## config.mk

```make
export PLATFORM = ihp-sg13g2
export DESIGN_NAME = sort_sequencer
export DESIGN_NICKNAME = d
export VERILOG_FILES = /design/src/rtl/sort_sequencer.sv
export SDC_FILE = /design/constraint.sdc
export NUM_CORES = 1
export LEC_CHECK = 0
export BUFFER_PORTS_ARGS = -buffer_cell sg13g2_buf_4
export CORE_UTILIZATION = 47
export DETAILED_ROUTE_END_ITERATION = 8
export PLACE_DENSITY_LB_ADDON = 0.3
export SETUP_SLACK_MARGIN = 0.2
export SLEW_MARGIN = 5
export SYNTH_ARGS = -nofsm -noshare
export SYNTH_HDL_FRONTEND = slang
export SYNTH_SLANG_ARGS = --single-unit
```

## constraint.sdc

```tcl
create_clock -name clk -period 2.8 [get_ports clk]
set_input_delay 0.14 -clock clk [delete_from_list [all_inputs] [get_ports clk]]
set_output_delay 0.14 -clock clk [all_outputs]
set_load 0.005 [all_outputs]
```

## src/rtl/sort_sequencer.sv

```systemverilog
// -----------------------------------------------------------------------------
// sort_sequencer
//
// Sequences the bar-array sort engine of the VGA bubble-sort display. It loads
// the N_BARS-entry bar array with a pattern, then feeds the engine's step
// input in single-step (PAUSE) or free-running (RUN) mode. It also counts
// issued steps and executed swaps, and it holds DONE until the user acks.
//
// Optional feature macro: SORT_SEQ_FIXED_DATA_EN
//   defined     : LOAD writes a descending ramp ~(addr<<3); no LFSR, SEED unused
//   not defined : LOAD writes the 8-bit Galois LFSR sequence starting at SEED
//
// Ports
//   clk          system clock
//   reset        asynchronous active-high reset
//   start_pulse  (re)load array and begin (accepted in any state)
//   step_pulse   single step request while PAUSE
//   run_toggle   PAUSE <-> RUN
//   ack          leave DONE
//   rate         clocks between auto steps in RUN (0 behaves as 1)
//   eng_busy     engine cannot accept a step this cycle
//   eng_swap     engine performed a swap (pulse)
//   eng_done     engine reports the array sorted (level)
//   ld_we/ld_addr/ld_data  array write port used during LOAD
//   eng_step     one-cycle step command to the engine
//   state        IDLE=0 LOAD=1 PAUSE=2 RUN=3 DONE=4
//   step_count   steps issued, saturating
//   swap_count   swaps seen outside IDLE/LOAD, saturating
//   done         high while in DONE
// -----------------------------------------------------------------------------
module sort_sequencer #(
    parameter int         ADDR_W = 5,
    parameter int         DATA_W = 8,
    parameter int         RATE_W = 24,
    parameter logic [7:0] SEED   = 8'hA5
) (
    input  logic              clk,
    input  logic              reset,
    input  logic              start_pulse,
    input  logic              step_pulse,
    input  logic              run_toggle,
    input  logic              ack,
    input  logic [RATE_W-1:0] rate,
    input  logic              eng_busy,
    input  logic              eng_swap,
    input  logic              eng_done,
    output logic              ld_we,
    output logic [ADDR_W-1:0] ld_addr,
    output logic [DATA_W-1:0] ld_data,
    output logic              eng_step,
    output logic [2:0]        state,
    output logic [15:0]       step_count,
    output logic [15:0]       swap_count,
    output logic              done
);

    localparam int N_BARS = 2 ** ADDR_W;

    typedef enum logic [2:0] {
        IDLE  = 3'd0,
        LOAD  = 3'd1,
        PAUSE = 3'd2,
        RUN   = 3'd3,
        DONE  = 3'd4
    } state_t;

    state_t              state_reg, state_next;
    logic                ld_we_reg, ld_we_next;
    logic [ADDR_W-1:0]   ld_addr_reg, ld_addr_next;
    logic [DATA_W-1:0]   ld_data_reg, ld_data_next;
    logic                eng_step_reg, eng_step_next;
    logic [15:0]         step_count_reg, step_count_next;
    logic [15:0]         swap_count_reg, swap_count_next;
    logic                done_reg, done_next;
    logic [RATE_W-1:0]   timer_reg, timer_next;
    logic                pending_reg, pending_next;
    logic [RATE_W-1:0]   rate_m1;
    logic                expire;
    logic                want_step;

`ifdef SORT_SEQ_FIXED_DATA_EN
    // Descending ramp: index shifted into the upper bits, then inverted.
    function automatic logic [DATA_W-1:0] ramp_value(input logic [ADDR_W-1:0] idx);
        logic [DATA_W-1:0] wide;
        wide = DATA_W'(idx);
        return ~(wide << 3);
    endfunction
`else
    // A zero seed would lock the LFSR at zero forever.
    localparam logic [7:0] SEED_EFF = (SEED == 8'h00) ? 8'h01 : SEED;

    function automatic logic [7:0] lfsr_advance(input logic [7:0] v);
        return v[0] ? ((v >> 1) ^ 8'hB8) : (v >> 1);
    endfunction

    // Holds the value for the *next* write; the current write is in ld_data_reg.
    logic [7:0] lfsr_reg, lfsr_next;
`endif

    // Timer expires when it has counted rate-1, giving a step period of rate.
    assign rate_m1 = (rate == '0) ? '0 : rate - RATE_W'(1);
    assign expire  = (timer_reg >= rate_m1);

    always_comb begin
        state_next      = state_reg;
        ld_we_next      = 1'b0;
        ld_addr_next    = '0;
        ld_data_next    = '0;
        eng_step_next   = 1'b0;
        step_count_next = step_count_reg;
        swap_count_next = swap_count_reg;
        done_next       = 1'b0;
        timer_next      = timer_reg;
        pending_next    = pending_reg;
        want_step       = 1'b0;
`ifndef SORT_SEQ_FIXED_DATA_EN
        lfsr_next       = lfsr_reg;
`endif

        if (start_pulse) begin
            // Restart from any state; the first write goes out right away.
            state_next      = LOAD;
            ld_we_next      = 1'b1;
            ld_addr_next    = '0;
            step_count_next = '0;
            swap_count_next = '0;
            timer_next      = '0;
            pending_next    = 1'b0;
`ifdef SORT_SEQ_FIXED_DATA_EN
            ld_data_next    = ramp_value('0);
`else
            ld_data_next    = DATA_W'(SEED_EFF);
            lfsr_next       = lfsr_advance(SEED_EFF);
`endif
        end else begin
            case (state_reg)
                IDLE: ;
                LOAD: begin
                    if (ld_addr_reg == ADDR_W'(N_BARS - 1)) begin
                        state_next = PAUSE;
                    end else begin
                        ld_we_next   = 1'b1;
                        ld_addr_next = ld_addr_reg + ADDR_W'(1);
`ifdef SORT_SEQ_FIXED_DATA_EN
                        ld_data_next = ramp_value(ld_addr_reg + ADDR_W'(1));
`else
                        ld_data_next = DATA_W'(lfsr_reg);
                        lfsr_next    = lfsr_advance(lfsr_reg);
`endif
                    end
                end
                PAUSE: begin
                    if (eng_done) begin
                        state_next = DONE;
                        done_next  = 1'b1;
                    end else if (run_toggle) begin
                        state_next   = RUN;
                        timer_next   = '0;
                        pending_next = 1'b0;
                    end else if (step_pulse && !eng_busy) begin
                        eng_step_next = 1'b1;
                    end
                end
                RUN: begin
                    if (eng_done) begin
                        state_next   = DONE;
                        done_next    = 1'b1;
                        timer_next   = '0;
                        pending_next = 1'b0;
                    end else if (run_toggle) begin
                        state_next   = PAUSE;
                        timer_next   = '0;
                        pending_next = 1'b0;
                    end else begin
                        timer_next = expire ? '0 : timer_reg + RATE_W'(1);
                        // An expiry can be issued in the same cycle it occurs;
                        // otherwise it waits as the single pending step.
                        want_step     = pending_reg || expire;
                        eng_step_next = want_step && !eng_busy;
                        pending_next  = want_step && eng_busy;
                    end
                end
                DONE: begin
                    if (ack) begin
                        state_next = IDLE;
                    end else begin
                        done_next = 1'b1;
                    end
                end
                default: state_next = IDLE;
            endcase

            if (eng_step_next && (step_count_reg != 16'hFFFF)) begin
                step_count_next = step_count_reg + 16'd1;
            end
            if (eng_swap && (state_reg != IDLE) && (state_reg != LOAD)
                    && (swap_count_reg != 16'hFFFF)) begin
                swap_count_next = swap_count_reg + 16'd1;
            end
        end
    end

    always_ff @(posedge clk or posedge reset) begin
        if (reset) begin
            state_reg      <= IDLE;
            ld_we_reg      <= 1'b0;
            ld_addr_reg    <= '0;
            ld_data_reg    <= '0;
            eng_step_reg   <= 1'b0;
            step_count_reg <= '0;
            swap_count_reg <= '0;
            done_reg       <= 1'b0;
            timer_reg      <= '0;
            pending_reg    <= 1'b0;
        end else begin
            state_reg      <= state_next;
            ld_we_reg      <= ld_we_next;
            ld_addr_reg    <= ld_addr_next;
            ld_data_reg    <= ld_data_next;
            eng_step_reg   <= eng_step_next;
            step_count_reg <= step_count_next;
            swap_count_reg <= swap_count_next;
            done_reg       <= done_next;
            timer_reg      <= timer_next;
            pending_reg    <= pending_next;
        end
    end

`ifndef SORT_SEQ_FIXED_DATA_EN
    always_ff @(posedge clk or posedge reset) begin
        if (reset) begin
            lfsr_reg <= SEED_EFF;
        end else begin
            lfsr_reg <= lfsr_next;
        end
    end
`endif

    assign ld_we      = ld_we_reg;
    assign ld_addr    = ld_addr_reg;
    assign ld_data    = ld_data_reg;
    assign eng_step   = eng_step_reg;
    assign state      = state_reg;
    assign step_count = step_count_reg;
    assign swap_count = swap_count_reg;
    assign done       = done_reg;

endmodule

```

### Yosys cells after proc, flatten, opt, wreduce, memory -nomap -nowiden

Index checks and enable logic that the tools add are counted.

* add/sub/neg operators: 5
* magnitude comparators: 1
* equal/unequal tests: 16
* multiplexer cells: 51
* bitwise logic cells: 1
* reduce and logical (&&, ||, !) cells: 20

Operators by type and width (number)
* 24-bit 2-to-1 mux: 7
* 16-bit 2-to-1 mux: 4
* 8-bit 2-to-1 mux: 7
* 24-bit one-hot mux with 2 select lines: 1
* 16-bit by 1-bit adder with 16-bit output, second input constant: 2
* 16-bit != test, second input constant: 2
* 24-bit by 1-bit adder with 24-bit output, second input constant: 1
* 24-bit greater-or-equal comparator: 1
* 24-bit zero test: 1
* 24-bit by 1-bit subtractor with 24-bit output, second input constant: 1
* 3-bit 2-to-1 mux: 7
* 1-bit 2-to-1 mux: 18
* 5-bit 2-to-1 mux: 3
* 3-bit one-hot mux with 5 select lines: 1
* 3-bit != test, second input constant: 4
* 4-bit != test, second input constant: 2
* 1-bit logical AND: 7
* 3-bit by 2-bit == test with 1-bit output, second input constant: 2
* 1-bit one-hot mux with 2 select lines: 3
* 2-bit nonzero test: 3
* 3-bit nonzero test: 2
* 5-bit by 1-bit adder with 5-bit output, second input constant: 1
* 5-bit == test, second input constant: 1
* 5-bit AND reduction: 1
* 11 further kinds: 12

* bits in registers: 84
* output and inout port bits: 51
* logic and storage cells: 105

### Depth between registers and ports, before layout

Gate-level depths: netlist of the first run.

* word-level depth: 12
* depth in mapped cells: 16
* mapped depth without buffers: 10

### Worst setup path before layout of the first run

No wires, ideal clock.

* kind: input -> register
* from: in rate[0]
* to: reg step_count_reg[3] (netlist: step_count[3])
* setup time: 128 ps
* data arrival time: 1966 ps
* slack: 706 ps
* cell stages on the path: 16
* buffers on the path: 6
* cell sequence: buf_16 nor4_2 and4_1 buf_8 nand3b_1 buf_2 and2_1 a22oi_1 and4_1 and3_1 buf_8 a221oi_1 buf_8 buf_16 or3_2 a21oi_2

* word-level cells in the longest chain between the ends: 11
* elaborated cells on any way between the ends: 12
* classes of those cells: 1 x add/sub; 1 x order compare; 5 x mux; 5 x reduce/logical

RTL lines
* from (decl): RTL line 43 `input logic [RATE_W-1:0] rate,`
* 24-bit by 1-bit subtractor with 24-bit output / 24-bit zero test (equally long branches): RTL line 101 `assign rate_m1 = (rate == '0) ? '0 : rate - RATE_W'(1);`
* 24-bit 2-to-1 mux *: RTL line 101
* 24-bit greater-or-equal comparator *: RTL line 102 `assign expire = (timer_reg >= rate_m1);`
* 1-bit logical OR *: RTL line 178 `want_step = pending_reg || expire;`
* 1-bit logical AND *: RTL line 179 `eng_step_next = want_step && !eng_busy;`
* 1-bit 2-to-1 mux *: RTL line 170 `end else if (run_toggle) begin`
* 1-bit 2-to-1 mux *: RTL line 165 `if (eng_done) begin`
* 1-bit one-hot mux with 2 select lines *: RTL line 136 `case (state_reg)`
* 1-bit 2-to-1 mux *: RTL line 120 `if (start_pulse) begin`
* 1-bit logical AND *: RTL line 193 `if (eng_step_next && (step_count_reg != 16'hFFFF)) begin`
* 2-bit nonzero test (no source line) *
* to (signal assigned): RTL line 221 `step_count_reg <= step_count_next;`
* to (decl): RTL line 72 `logic [15:0] step_count_reg, step_count_next;`

Every way passes the cells marked *; elsewhere a longest branch is shown, timed or not. The select of a mux whose other input is x is not followed.
A chain may end at the register's enable or synchronous reset.

### Final worst setup path of the first run

* from: reg timer_reg[1]
* to: reg step_count_reg[9] (netlist: step_count[9])

* word-level cells in the longest chain between the ends: 9

RTL lines
* from (decl): RTL line 75 `logic [RATE_W-1:0] timer_reg, timer_next;`
* from (signal assigned): RTL line 224 `timer_reg <= timer_next;`
* 24-bit greater-or-equal comparator: RTL line 102
* 1-bit logical OR: RTL line 178
* 1-bit logical AND: RTL line 179
* 1-bit 2-to-1 mux: RTL line 170
* 1-bit 2-to-1 mux: RTL line 165
* 1-bit one-hot mux with 2 select lines: RTL line 136
* 1-bit 2-to-1 mux: RTL line 120
* 1-bit logical AND: RTL line 193
* 2-bit nonzero test (no source line)

Every way passes these cells. The select of a mux whose other input is x is not followed.

==> summary by stage, run 1 <==
Run status
The flow ran to the end, but the final reports show violations. The final reports fail on fanout limit.

Clock network
The CTS clock-pin slew for the worst setup and hold paths is 0.03 ns. TritonCTS built the clock tree. The clock buffer count from CTS is 17. In this run the number of H-tree levels came out at 4. The cell at the root of the clock tree is sg13g2_buf_8. The number of clock sinks is 84. No sink is reached through more buffers than the 2 on the longest clock path. The number of setup buffers added after CTS is 0. Clock latency on the worst-skew pair, taken at its later pin, is approximately 0.3 ns.

Detailed routing
For this block, wires on Metal2 add up to 11.7 mm. In the routed design, unresolved DRC markers number 0. In this run the remaining antenna-violating nets after routing total 0. The detail-routed net length per standard cell is between 20 and 30 microns.

The number of iterations in the first detailed-routing pass is 4. Detailed routing inserted a total of 5521 vias. The Metal4 layer wire length in the routed design is between 800 and 900 microns.

Summed over all layers, the routed wires come to between 20 and 25 mm. The total Metal3 wirelength after detailed routing is 8.47 mm. In the routed layout, each cell is associated on average with a via count of 6.72. The starting DRC count in detailed routing is 398.

Layout
The growth of design area from synthesis to finish is 13.9%. Cells with a size suffix above 1 make up ~16% of the layout. In the final layout, the multi-input gates occupy about 5400 sq um.

The flip-flop count of the largest register after layout is 24. The layout has approximately 1200 filler cells. For this run, the post-layout net count is 845. The number of inserted diodes is 0.

Summing all flip-flop and latch instances after layout gives 4120 sq um.

Place
At the end of routability-driven placement, the weighted congestion stood at 0.495. The HPWL after detailed placement is between 15 and 20 mm. In this run the tool buffered the top-level ports with 83 buffer cells.

Floorplan
The die covers 34600 sq um. Once the floorplan was initialized, standard cells occupied between 40% and 50% of the core. 84 I/O pins were placed.

The area of the core is about 22000 sq um. The tap cell instance count is 0. The horizontal die dimension is 186 microns. The vertical extent of the die is roughly 190 microns. The floorplan has 39 rows.

Critical path
The required time of the critical path is ~3 ns. The number of buffer and inverter stages on the critical path is 1. STA puts the critical path data arrival time at 2.54 ns. The maximum single-stage delay on the critical path is 0.42 ns. The cell with the largest stage delay on the worst path is sg13g2_a221oi_1. The maximum fanout along the worst path is 8.

The critical path startpoint category is a register. The signal on the critical path passes through and3_1, or4_1, a22oi_1, o21ai_1, a221oi_1, nand4_1, a221oi_1, buf_1, or3_2, a21oi_2. In this run the worst setup path begins at timer_reg[1]. The class of the most critical setup path is reg -> reg.

Among the stages of the critical path, the cell type that occurs most often is sg13g2_a221oi_1. The top cell family by delay on the critical path is compound AO/OA/AOI/OAI gates. The worst flop-to-flop path startpoint is timer_reg[1]. In this run the number of cells on the critical path is 10. The category of the worst setup path capture point is a register. The worst reg-to-reg path cell count is 10.

Global route
The initial antenna violation count is 0. The first global-routing pass estimated between 30 and 40 mm of wire. The residual overflow from global routing is 0. Entering global routing, the biggest net connects 17 pins. The number of global-route vias before repair is between 5000 and 6000.

Global routing used between 8 and 9% of the available tracks.

Power
The power per cell area is 298 nW/um^2. Across the VDD grid, the largest voltage drop is 2.53 mV. The analysis attributes to cell leakage a power of between 600 and 700 nW.

Yosys
For this run, the number of Yosys warnings is 1. Yosys attributes the largest share of cell area to sg13g2_dfrbpq_1, sg13g2_o21ai_1, sg13g2_nor2_1, sg13g2_a21oi_1, sg13g2_buf_8. The share of the Yosys chip area taken by registers is 38.4%. In this run the mean area of a mapped cell was 14.8 sq um. The library cell occupying the most area in the post-synthesis netlist is sg13g2_dfrbpq_1.

The most used flip-flop cell after synthesis is sg13g2_dfrbpq_1. The count of mapped cells out of synthesis is 721. Yosys instantiated no cell more often than sg13g2_dfrbpq_1.

The fraction of post-synthesis cell area in the top cell type by area is 38.4%. The net count of the mapped netlist is 754. In the synthesized netlist, the cells that appear most often are sg13g2_dfrbpq_1, sg13g2_o21ai_1, sg13g2_nor2_1, sg13g2_a21oi_1, sg13g2_inv_1. The distinct cell type count of the synthesized netlist is 39. The post-synthesis instance area is 10700 sq um. After synthesis the netlist holds a flip-flop and latch count of 84.

Min path
The worst hold path passes through 3 cells. The path class of the lowest-slack min-delay path is in -> reg. In this run the most critical hold path is launched from eng_busy.

STA
At the pin with the least slew margin, the transition time is 0.387 ns. Hold is met by 0.0357 ns. The final worst-path cycle share is 84.6%.

On the final layout, the worst clock skew is 0.0146 ns. The total count of hold-check failures in the final report is 0. The max-fanout violation count is 1. The final critical delay including setup and external delays is around 2.4 ns. The fmax is 422 MHz. The setup violation total in the final timing report is 0. Setup repair after global routing left no endpoint under its margin. The final-report max-slew violation count came to 0.

For the final routed database, the setup TNS stands at 0 ns. The relative max-transition margin is 84.6%.

Job
The max-capacitance violation count is 0.
==> final timing paths <==
path / slack (ns) / to
setup / recovery: 0.43 / step_count[9]
hold / removal: 0.04 / pending_reg
setup reg to reg: 0.43 / step_count[9]
hold reg to reg: 0.29 / ld_data[3]
max in group asynchronous: 1.93 / timer_reg[3]
min in group asynchronous: 0.12 / swap_count[4]
==> final cells by class <==
cell class                      count  area share, %
Clock inverter                     12          0.536
Multi-Input combinational cell    531           44.7
Inverter                           43           1.93
Timing Repair Buffer              135           13.0
Clock buffer                       17           6.15
Sequential cell                    84           33.7
==> metrics by stage <==
step                      std cells  power [mW]  cell area [sq um]  setup slack, ns  util (%)
final                           822        3.63              12200            0.430      55.1
after global routing            822        3.77              12200            0.203      55.1
after CTS                       822        3.65              12200            0.437      55.1
after detailed placement        793        2.38              11400            0.186      51.4
after global placement          793        2.37              11400            0.281      51.4
after floorplan                 721        2.22              10700            0.706         -
==> layout by cell type, fill, tap and decap left out, types with 19 or more instances in the layout <==
cell and instances:
sg13g2_nor2_1 65, sg13g2_buf_1 52, sg13g2_inv_1 54, sg13g2_buf_4 83
sg13g2_o21ai_1 66, sg13g2_nand2b_1 19, sg13g2_nand3_1 33, sg13g2_nand2_1 41
sg13g2_nand4_1 28, sg13g2_a21oi_1 51, sg13g2_dfrbpq_1 84, sg13g2_nor3_1 22
sg13g2_a21o_1 22, sg13g2_and2_1 20
==> cells by family after synthesis <==
| family | after synthesis | share of synthesized area [%] |
|---|---|---|
| multiplexers | 8 | 1.36 |
| AND/OR/NAND/NOR | 321 | 28.8 |
| flip-flops | 84 | 38.4 |
| XOR/XNOR | 29 | 3.93 |
| buffers and inverters | 106 | 10.7 |
| AO/OA/AOI/OAI | 173 | 16.8 |
==> timing repair <==
action / 4_1_cts / 5_1_grt
hold buffers: 0 / 0
resized for setup: 0 / 0
endpoints found under the setup margin: 0 / 7
==> routing by layer <==
layer	vias up	part of all wire, %	global-route usage [%]
Metal5	-	0	0
Metal4	0	3.9	0
Metal3	188	40	11.9
Metal2	2540	56	22.4
Metal1	2793	-	-
==> where the power goes <==
part	total [mW]	internal (mW)	switching, mW
combinational	0.516	0.235	0.281
sequential	1.86	1.80	0.0574
clock	1.26	0.867	0.388
==> worst min-delay path, stage by stage <==
cell	delay [ns]
sg13g2_buf_4	0.06
sg13g2_nand3_1	0.04
sg13g2_a21oi_1	0.05
No activity file was read; power rests on OpenSTA's default activity.
==> run 2: changes to the inputs <==
clock period = 2.14 ns   (was 2.8 ns; I/O delays follow)
==> run 2 against run 1 <==
The flow still finishes with violations (fanout limit). Cell area up 5.5%. Global-route usage grew 0.42 points. Non-clock buffer count is 56 higher. Maximum frequency rose by 20%. First-iteration DRC count rose by 17%. Setup slack got worse by 0.26 ns. Hold slack hardly changed. Critical path depth up 3. Largest power group unchanged.
==> summary by stage, run 2 (same netlist as run 1, synthesis figures left out) <==
Run status
The flow ran to the end, but the final reports show violations. The checks that failed: fanout limit.

Global route
The first global-routing pass estimated 35.8 mm of wire. The total routing usage reported by global routing is 8.72%. After global routing the overflow that remains totals 0. The number of global-route vias before repair is 5549.

The initial antenna violation count was 0. The maximum number of pins on one net before global-route repair is 17.

Layout
The leading cell type in the layout, fill and taps excluded is sg13g2_buf_4. The register with the most flip-flops in the layout has 24 of them. Registers take 4120 sq um. 0 antenna diodes ended up in the layout.

The final-layout fill cell count is approximately 1200. In the final design database the tool counted 901 nets. The fraction of layout cells with a size suffix above 1 is 19.6%. The library cells used most frequently in the layout, excluding fill and tap cells, are sg13g2_buf_4, sg13g2_buf_1, sg13g2_dfrbpq_1. Compared with the post-synthesis result, the final layout area differs by 20.2%. The finished cells cover 12900 sq um. The total area of multi-input combinational cells is 5540 sq um.

Place
After legalization and detailed placement, the total HPWL measured 17.2 mm. OpenSTA, run right after detailed placement, puts the worst setup slack at -0.157 ns. The cell area after placement is ~12000 sq um. The placer's final routability congestion estimate is 0.488.

The number of port buffers is 83.

Critical path
The register-to-register setup slack is 0.17 ns. The worst reg-to-reg path cell count is 13. The worst setup path is of the reg -> reg kind. The critical path startpoint category is a register. The required time of the critical path is 2.30 ns.

The category of the worst setup path capture point is a register. Together, buffers and inverters on the worst path number 3. In this run the critical register-to-register path is launched from timer_reg[3]. For the worst setup path, the data arrival time is 2.13 ns. The end of the worst register-to-register path is step_count[9]. The kind of cell with the highest combined delay along the critical path is compound AO/OA/AOI/OAI gates. Walking the worst path, the cells encountered are buf_2, nand2b_1, nand3_1, nand4_1, a22oi_1, o21ai_1, a221oi_1, nand4_1, a221oi_1, buf_8, buf_8, or3_2, a21oi_2.

Among all stages on the critical path, the largest delay is contributed by sg13g2_a221oi_1. In this run the worst path has a maximum fanout of 8. The maximum single-stage delay on the critical path is 0.28 ns.

Min path
The destination of the worst hold path is state[0]. The path class of the lowest-slack min-delay path is in -> reg. The worst hold path was traced through 3 stages.

The startpoint identified for the worst hold timing path is run_toggle.

STA
Setup slack closes at 0.171 ns. The max-fanout violation count is 1. Setup violations remaining at the end of the flow were counted as 0. For this run, the top clock speed supported by timing is 508 MHz. The total count of hold-check failures in the final report came to 0. Across the routed clock network, the largest skew measured is 0.0175 ns. After layout, the worst path uses 92.0% of the clock period.

For the pin with the worst max-slew slack, the measured transition is about 0.27 ns. The final-report max-slew violation count is 0. In this run the tightest slew margin relative to its limit is 89.2%. The smallest clock period supported by the final layout is computed as 1.97 ns. Setup repair after global routing could not meet its margin everywhere.

Floorplan
The flow inserted 0 tap cells. For this configuration, the core starts out at a cell density of 48.3%. In this run the count of I/O pins placed on the die edge is 84.

The horizontal die dimension is approximately 190 microns. The die footprint is 34600 sq um. The floorplan step defined a core boundary enclosing 22100 sq um. The number of placement rows is 39.

The die is 186 microns tall.

Detailed routing
The starting DRC count in detailed routing is 464. Dividing the detail-routed via count by the number of cells gives 6.49. The first detailed-routing pass took 5 iterations. The detail-routed net length per standard cell is 25.0 microns. The DRC violations left is 0. The number of nets still failing antenna checks after routing is 0. The routed wire length is about 22 mm.

Summing over every cut layer, the via total after detailed routing is 5702.

Job
Max-cap violations in this run came to 0.

Power
The power per cell area is 374 nW/um^2. The leakage power is 656 nW. VDD sags by at most 9.18 mV.

The post-route total power is slightly below 5 mW.

Clock network
TritonCTS built the clock tree. The clock drives 84 sinks. The number of levels the H-tree was split into is 4. The worst-case clock buffer depth is 2. At the later pin of the worst-skew pair, clock insertion delay measures about 0.3 ns. The cell at the root of the clock tree is sg13g2_buf_8. The clock buffer count from CTS is 17.

Clock-pin slew was measured on the worst setup and hold paths at 0.03 ns.
## run 2: cell types whose count changed in the layout (fill, tap and decap cells not counted), sizes merged
cell	previous run	this run
dlygate4sd3	0	2
buf	152	206
## run 2: worst min-delay path, cell delays in order
cell	delay, ns
sg13g2_buf_4	0.06
sg13g2_a21oi_1	0.07
sg13g2_o21ai_1	0.06
## run 2: cell type report
type	count	share of cell area [%]
multi-input combinational	531	43.0
sequential	84	32.0
timing repair buffer	191	16.7
clock buffer	17	5.82
inverter	43	1.86
clock inverter	12	0.508
## run 2: worst max-delay path by stage
stage | endpoint | start | cells past startpoint
floorplan | step_count[3] | rate[3] | 16
global placement | step_count[8] | rate[1] | 13
detailed placement | step_count[9] | rate[5] | 13
CTS | step_count[9] | timer_reg[7] | 12
global route | timer_reg[16] | timer_reg[3] | 13
finish | step_count[9] | timer_reg[3] | 13
## run 2: layer usage
metal	track usage [%]	wire, microns
Metal4	0.143	1150
Metal3	12.4	8630
Metal2	23.5	12200
Metal5	0	22
## run 2: per-stage QoR
step / hold slack (ns) / TNS, ns / util [%] / cells
after floorplan: 0.217 / 0 / - / 721
after global placement: 0.278 / -0.883 / 52.9 / 826
after detailed placement: 0.282 / -2.87 / 52.9 / 826
after CTS: 0.0232 / 0 / 57.2 / 867
after global routing: 0.00290 / -0.204 / 58.1 / 878
final: 0.0355 / 0 / 58.1 / 878
## run 2: what timing repair did
| action | CTS | global route |
|---|---|---|
| pin swaps | 9 | 14 |
| hold endpoints to repair | 3 | 0 |
| gates resized for setup | 9 | 23 |
| hold buffers | 2 | 0 |
| setup endpoints to repair | 27 | 40 |
| setup buffers | 10 | 11 |
## run 2: report_power, final
| group | internal (mW) | total [mW] | switching (mW) |
|---|---|---|---|
| clock | 1.13 | 1.64 | 0.505 |
| combinational | 0.364 | 0.744 | 0.380 |
| sequential | 2.35 | 2.43 | 0.0761 |
| total | 3.85 | 4.81 | 0.961 |
==> run 3: changes to the inputs <==
BUFFER_PORTS_ARGS = default   (was -buffer_cell sg13g2_buf_4)
DONT_BUFFER_PORTS = 1   (was default)
==> run 3 against run 2 <==
First-iteration DRC count is 26% lower. Setup slack better by 0.031 ns. Cell area is 7.4% lower. Core utilization is 4.3 points lower. Combinational power is 20% lower. Sequential share of layout area is 2.6 points higher. Power is 2.6% lower. Critical endpoint is now timer_reg[19]. Global-route usage is 0.55 points lower. Critical path depth stayed put. Largest power group unchanged. Clock skew is 0.012 ns lower. Via count is 5.4% lower. Register-to-register slack better by 0.03 ns. The flow still finishes with violations (fanout limit).
==> summary by stage, run 3 (same netlist as run 1, synthesis figures left out) <==
Run status
The run finished, with violations left. The checks that failed: fanout limit.

Detailed routing
The detail-routed net length per standard cell is 26.9 microns. Using the TritonRoute via totals, the vias-per-cell ratio works out to 6.81. The DRC violations left is 0. In this run, the number of DRC markers left after iteration 0 of detailed routing was about 350. The number of nets still failing antenna checks after routing is 0. The total via count in the routed design is 5393. The routed wire length is 21.3 mm.

Before antenna repair, the detailed router went through 5 iterations.

Critical path
Of all nets on the critical path, the largest fanout is 5. The most critical setup path has its startpoint at timer_reg[2]. STA puts the critical path data required time at about 2.3 ns.

STA classifies the critical path startpoint as a register. The arrival time at the worst endpoint is 2.11 ns. The category of the worst setup path capture point is a register. The worst setup path is of the reg -> reg kind. The worst flop-to-flop path startpoint is timer_reg[2].

Global route
The initial antenna violation count is 0. The routing usage on Metal3 is between 10% and 20%. The global routing usage on Metal4 is 0%.

The total routing usage reported by global routing is 8.17%. In the global route stage, Metal2 resource usage came out at 21.6%. The wire length of the first global-routing pass is 33.1 mm. The number of global-route vias before repair is about 5100. Summed over all layers, the global routing overflow is 0. The peak-usage layer in the global routing report is Metal2.

The maximum number of pins on one net before global-route repair is 31.

Place
The placer's final routability congestion estimate is approximately 0.49. Including well taps, the total number of placed cells is 724. The placed instances occupy a cell area of 10400 sq um.

The pre-CTS worst setup slack is -0.0541 ns. Summed over all nets, the half-perimeter wirelength after detailed placement is 15.8 mm. The count of buffers added on input and output ports is 0.

STA
The worst path setup slack after routing is 0.202 ns. The setup violation total in the final timing report is 0. In the final timing run, aggregate negative setup slack is 0 ns. The clock tree skew after final layout is 0.00544 ns. The relative max-transition margin is 89.5%. The worst-case hold slack is between 0.01 and 0.015 ns. Setup repair after global routing could not meet its margin everywhere. Of the available clock period, the critical path in the final layout requires between 90% and 100%. Based on the critical path, the design can be clocked at up to 516 MHz. The total count of hold-check failures in the final report was 0. The routed design could run at a clock period as short as 1.94 ns. The max-fanout violation count is 1. The slew at the pin closest to its max-slew limit is between 0.2 and 0.3 ns. The final-report max-slew violation count came to 0.

Layout
The filler cells instantiated in the layout total 1248. In the layout the commonest cells are sg13g2_dfrbpq_1, sg13g2_o21ai_1, sg13g2_nor2_1. The final design utilization is 53.8%. For this run, the number of standard cells in the final layout without fillers is slightly below 800.

The number of inserted diodes is 0. The final instance area is 11900 sq um. The fraction of layout cells with a size suffix above 1 is 11.0%.

In the final layout, the multi-input gates occupy 5520 sq um. The flip-flop count of the largest register after layout is 24. The leading cell type in the layout, fill and taps excluded is sg13g2_dfrbpq_1. After the last flow step, the layout net total stands at 815.

Compared with the post-synthesis result, the final layout area differs by 11.3%. The area taken by flip-flops and latches is between 4000 and 5000 sq um.

Min path
The tightest min-delay check is of the in -> reg type. The worst hold path startpoint is start_pulse.

Job
Max-cap violations in this run came to 0.

Floorplan
Pin placement for this block handled 84 I/O pins. The area of the core is 22100 sq um. The tap cell instance count is 0.

From bottom edge to top edge, the die measures 186 microns. The floorplan has 39 rows. The die footprint is 34600 sq um. The initial cell density of the core is 48.3%.

The horizontal die dimension is 186 microns.

Power
Summing internal, switching and leakage power gives 4.69 mW. The leakage power is 708 nW. Across the VDD grid, the largest voltage drop is 5.91 mV. For this design the ratio of total power to cell area is just under 400 nW/um^2.

Clock network
Clock-pin slew was measured on the worst setup and hold paths at ~0.03 ns. The root buffer cell chosen for the clock tree is sg13g2_buf_8. The clock buffer count from CTS is 17. The longest clock path from root to sink contains 2 buffers. The clock tree from TritonCTS is built. The tree built by TritonCTS fans out to 84 sinks. The number of levels the H-tree was split into is 4. The clock latency at the later pin of the worst-skew pair is 0.29 ns.
run 3: changes by cell type in the layout (fill, tap and decap cells not counted), sizes merged:
cell and delta:
buf -113, dlygate4sd3 +27
run 3: area by class of cell:
| cell class | instances | share of cell area, % |
|---|---|---|
| inverters | 43 | 1.99 |
| clock buffers | 17 | 6.29 |
| repair buffers | 105 | 10.2 |
| multi-input cells | 531 | 46.4 |
| flip-flops and latches | 84 | 34.6 |
| clock inverters | 12 | 0.548 |
run 3: timing repair:
| item | 4_1_cts | 5_1_grt |
|---|---|---|
| endpoints found under the hold margin | 38 | 0 |
| pin swaps | 4 | 32 |
| endpoints found under the setup margin | 29 | 42 |
| gates resized for setup | 3 | 32 |
| hold buffers | 29 | 0 |
| setup buffers | 1 | 7 |
run 3: where the power goes:
| group | switching [mW] | internal (mW) |
|---|---|---|
| registers | 0.0897 | 2.35 |
| logic | 0.315 | 0.279 |
| clock network | 0.518 | 1.13 |
run 3: routing by layer:
layer   wire [microns]  share of wire (%)
Metal3            8920                 42
Metal2           11600                 55
Metal5               0                  0
Metal4             719                3.4
run 3: path summary, 6_finish.rpt:
kind / to / slack, ns / depth (start not counted)
worst min register to register: ld_data[3] / 0.28 / 1
max in group asynchronous: swap_count[0] / 1.36 / 4
worst max register to register: timer_reg[19] / 0.20 / 13
worst max-delay path: timer_reg[19] / 0.20 / 13
min in group asynchronous: step_count[11] / 0.13 / 1
worst min-delay path: ld_data[4] / 0.01 / 2
run 3: worst max-delay path, cell delays in order, from the launching register on:
cell             delay (ns)
sg13g2_dfrbpq_1        0.19
sg13g2_inv_1           0.08
sg13g2_a221oi_1        0.10
sg13g2_or4_1           0.20
sg13g2_a22oi_1         0.09
sg13g2_o21ai_1         0.11
sg13g2_a221oi_1        0.21
sg13g2_nand4_1         0.20
sg13g2_buf_2           0.13
sg13g2_buf_1           0.07
sg13g2_a21o_2          0.19
sg13g2_buf_8           0.11
sg13g2_a21oi_1         0.06
sg13g2_a21o_1          0.08
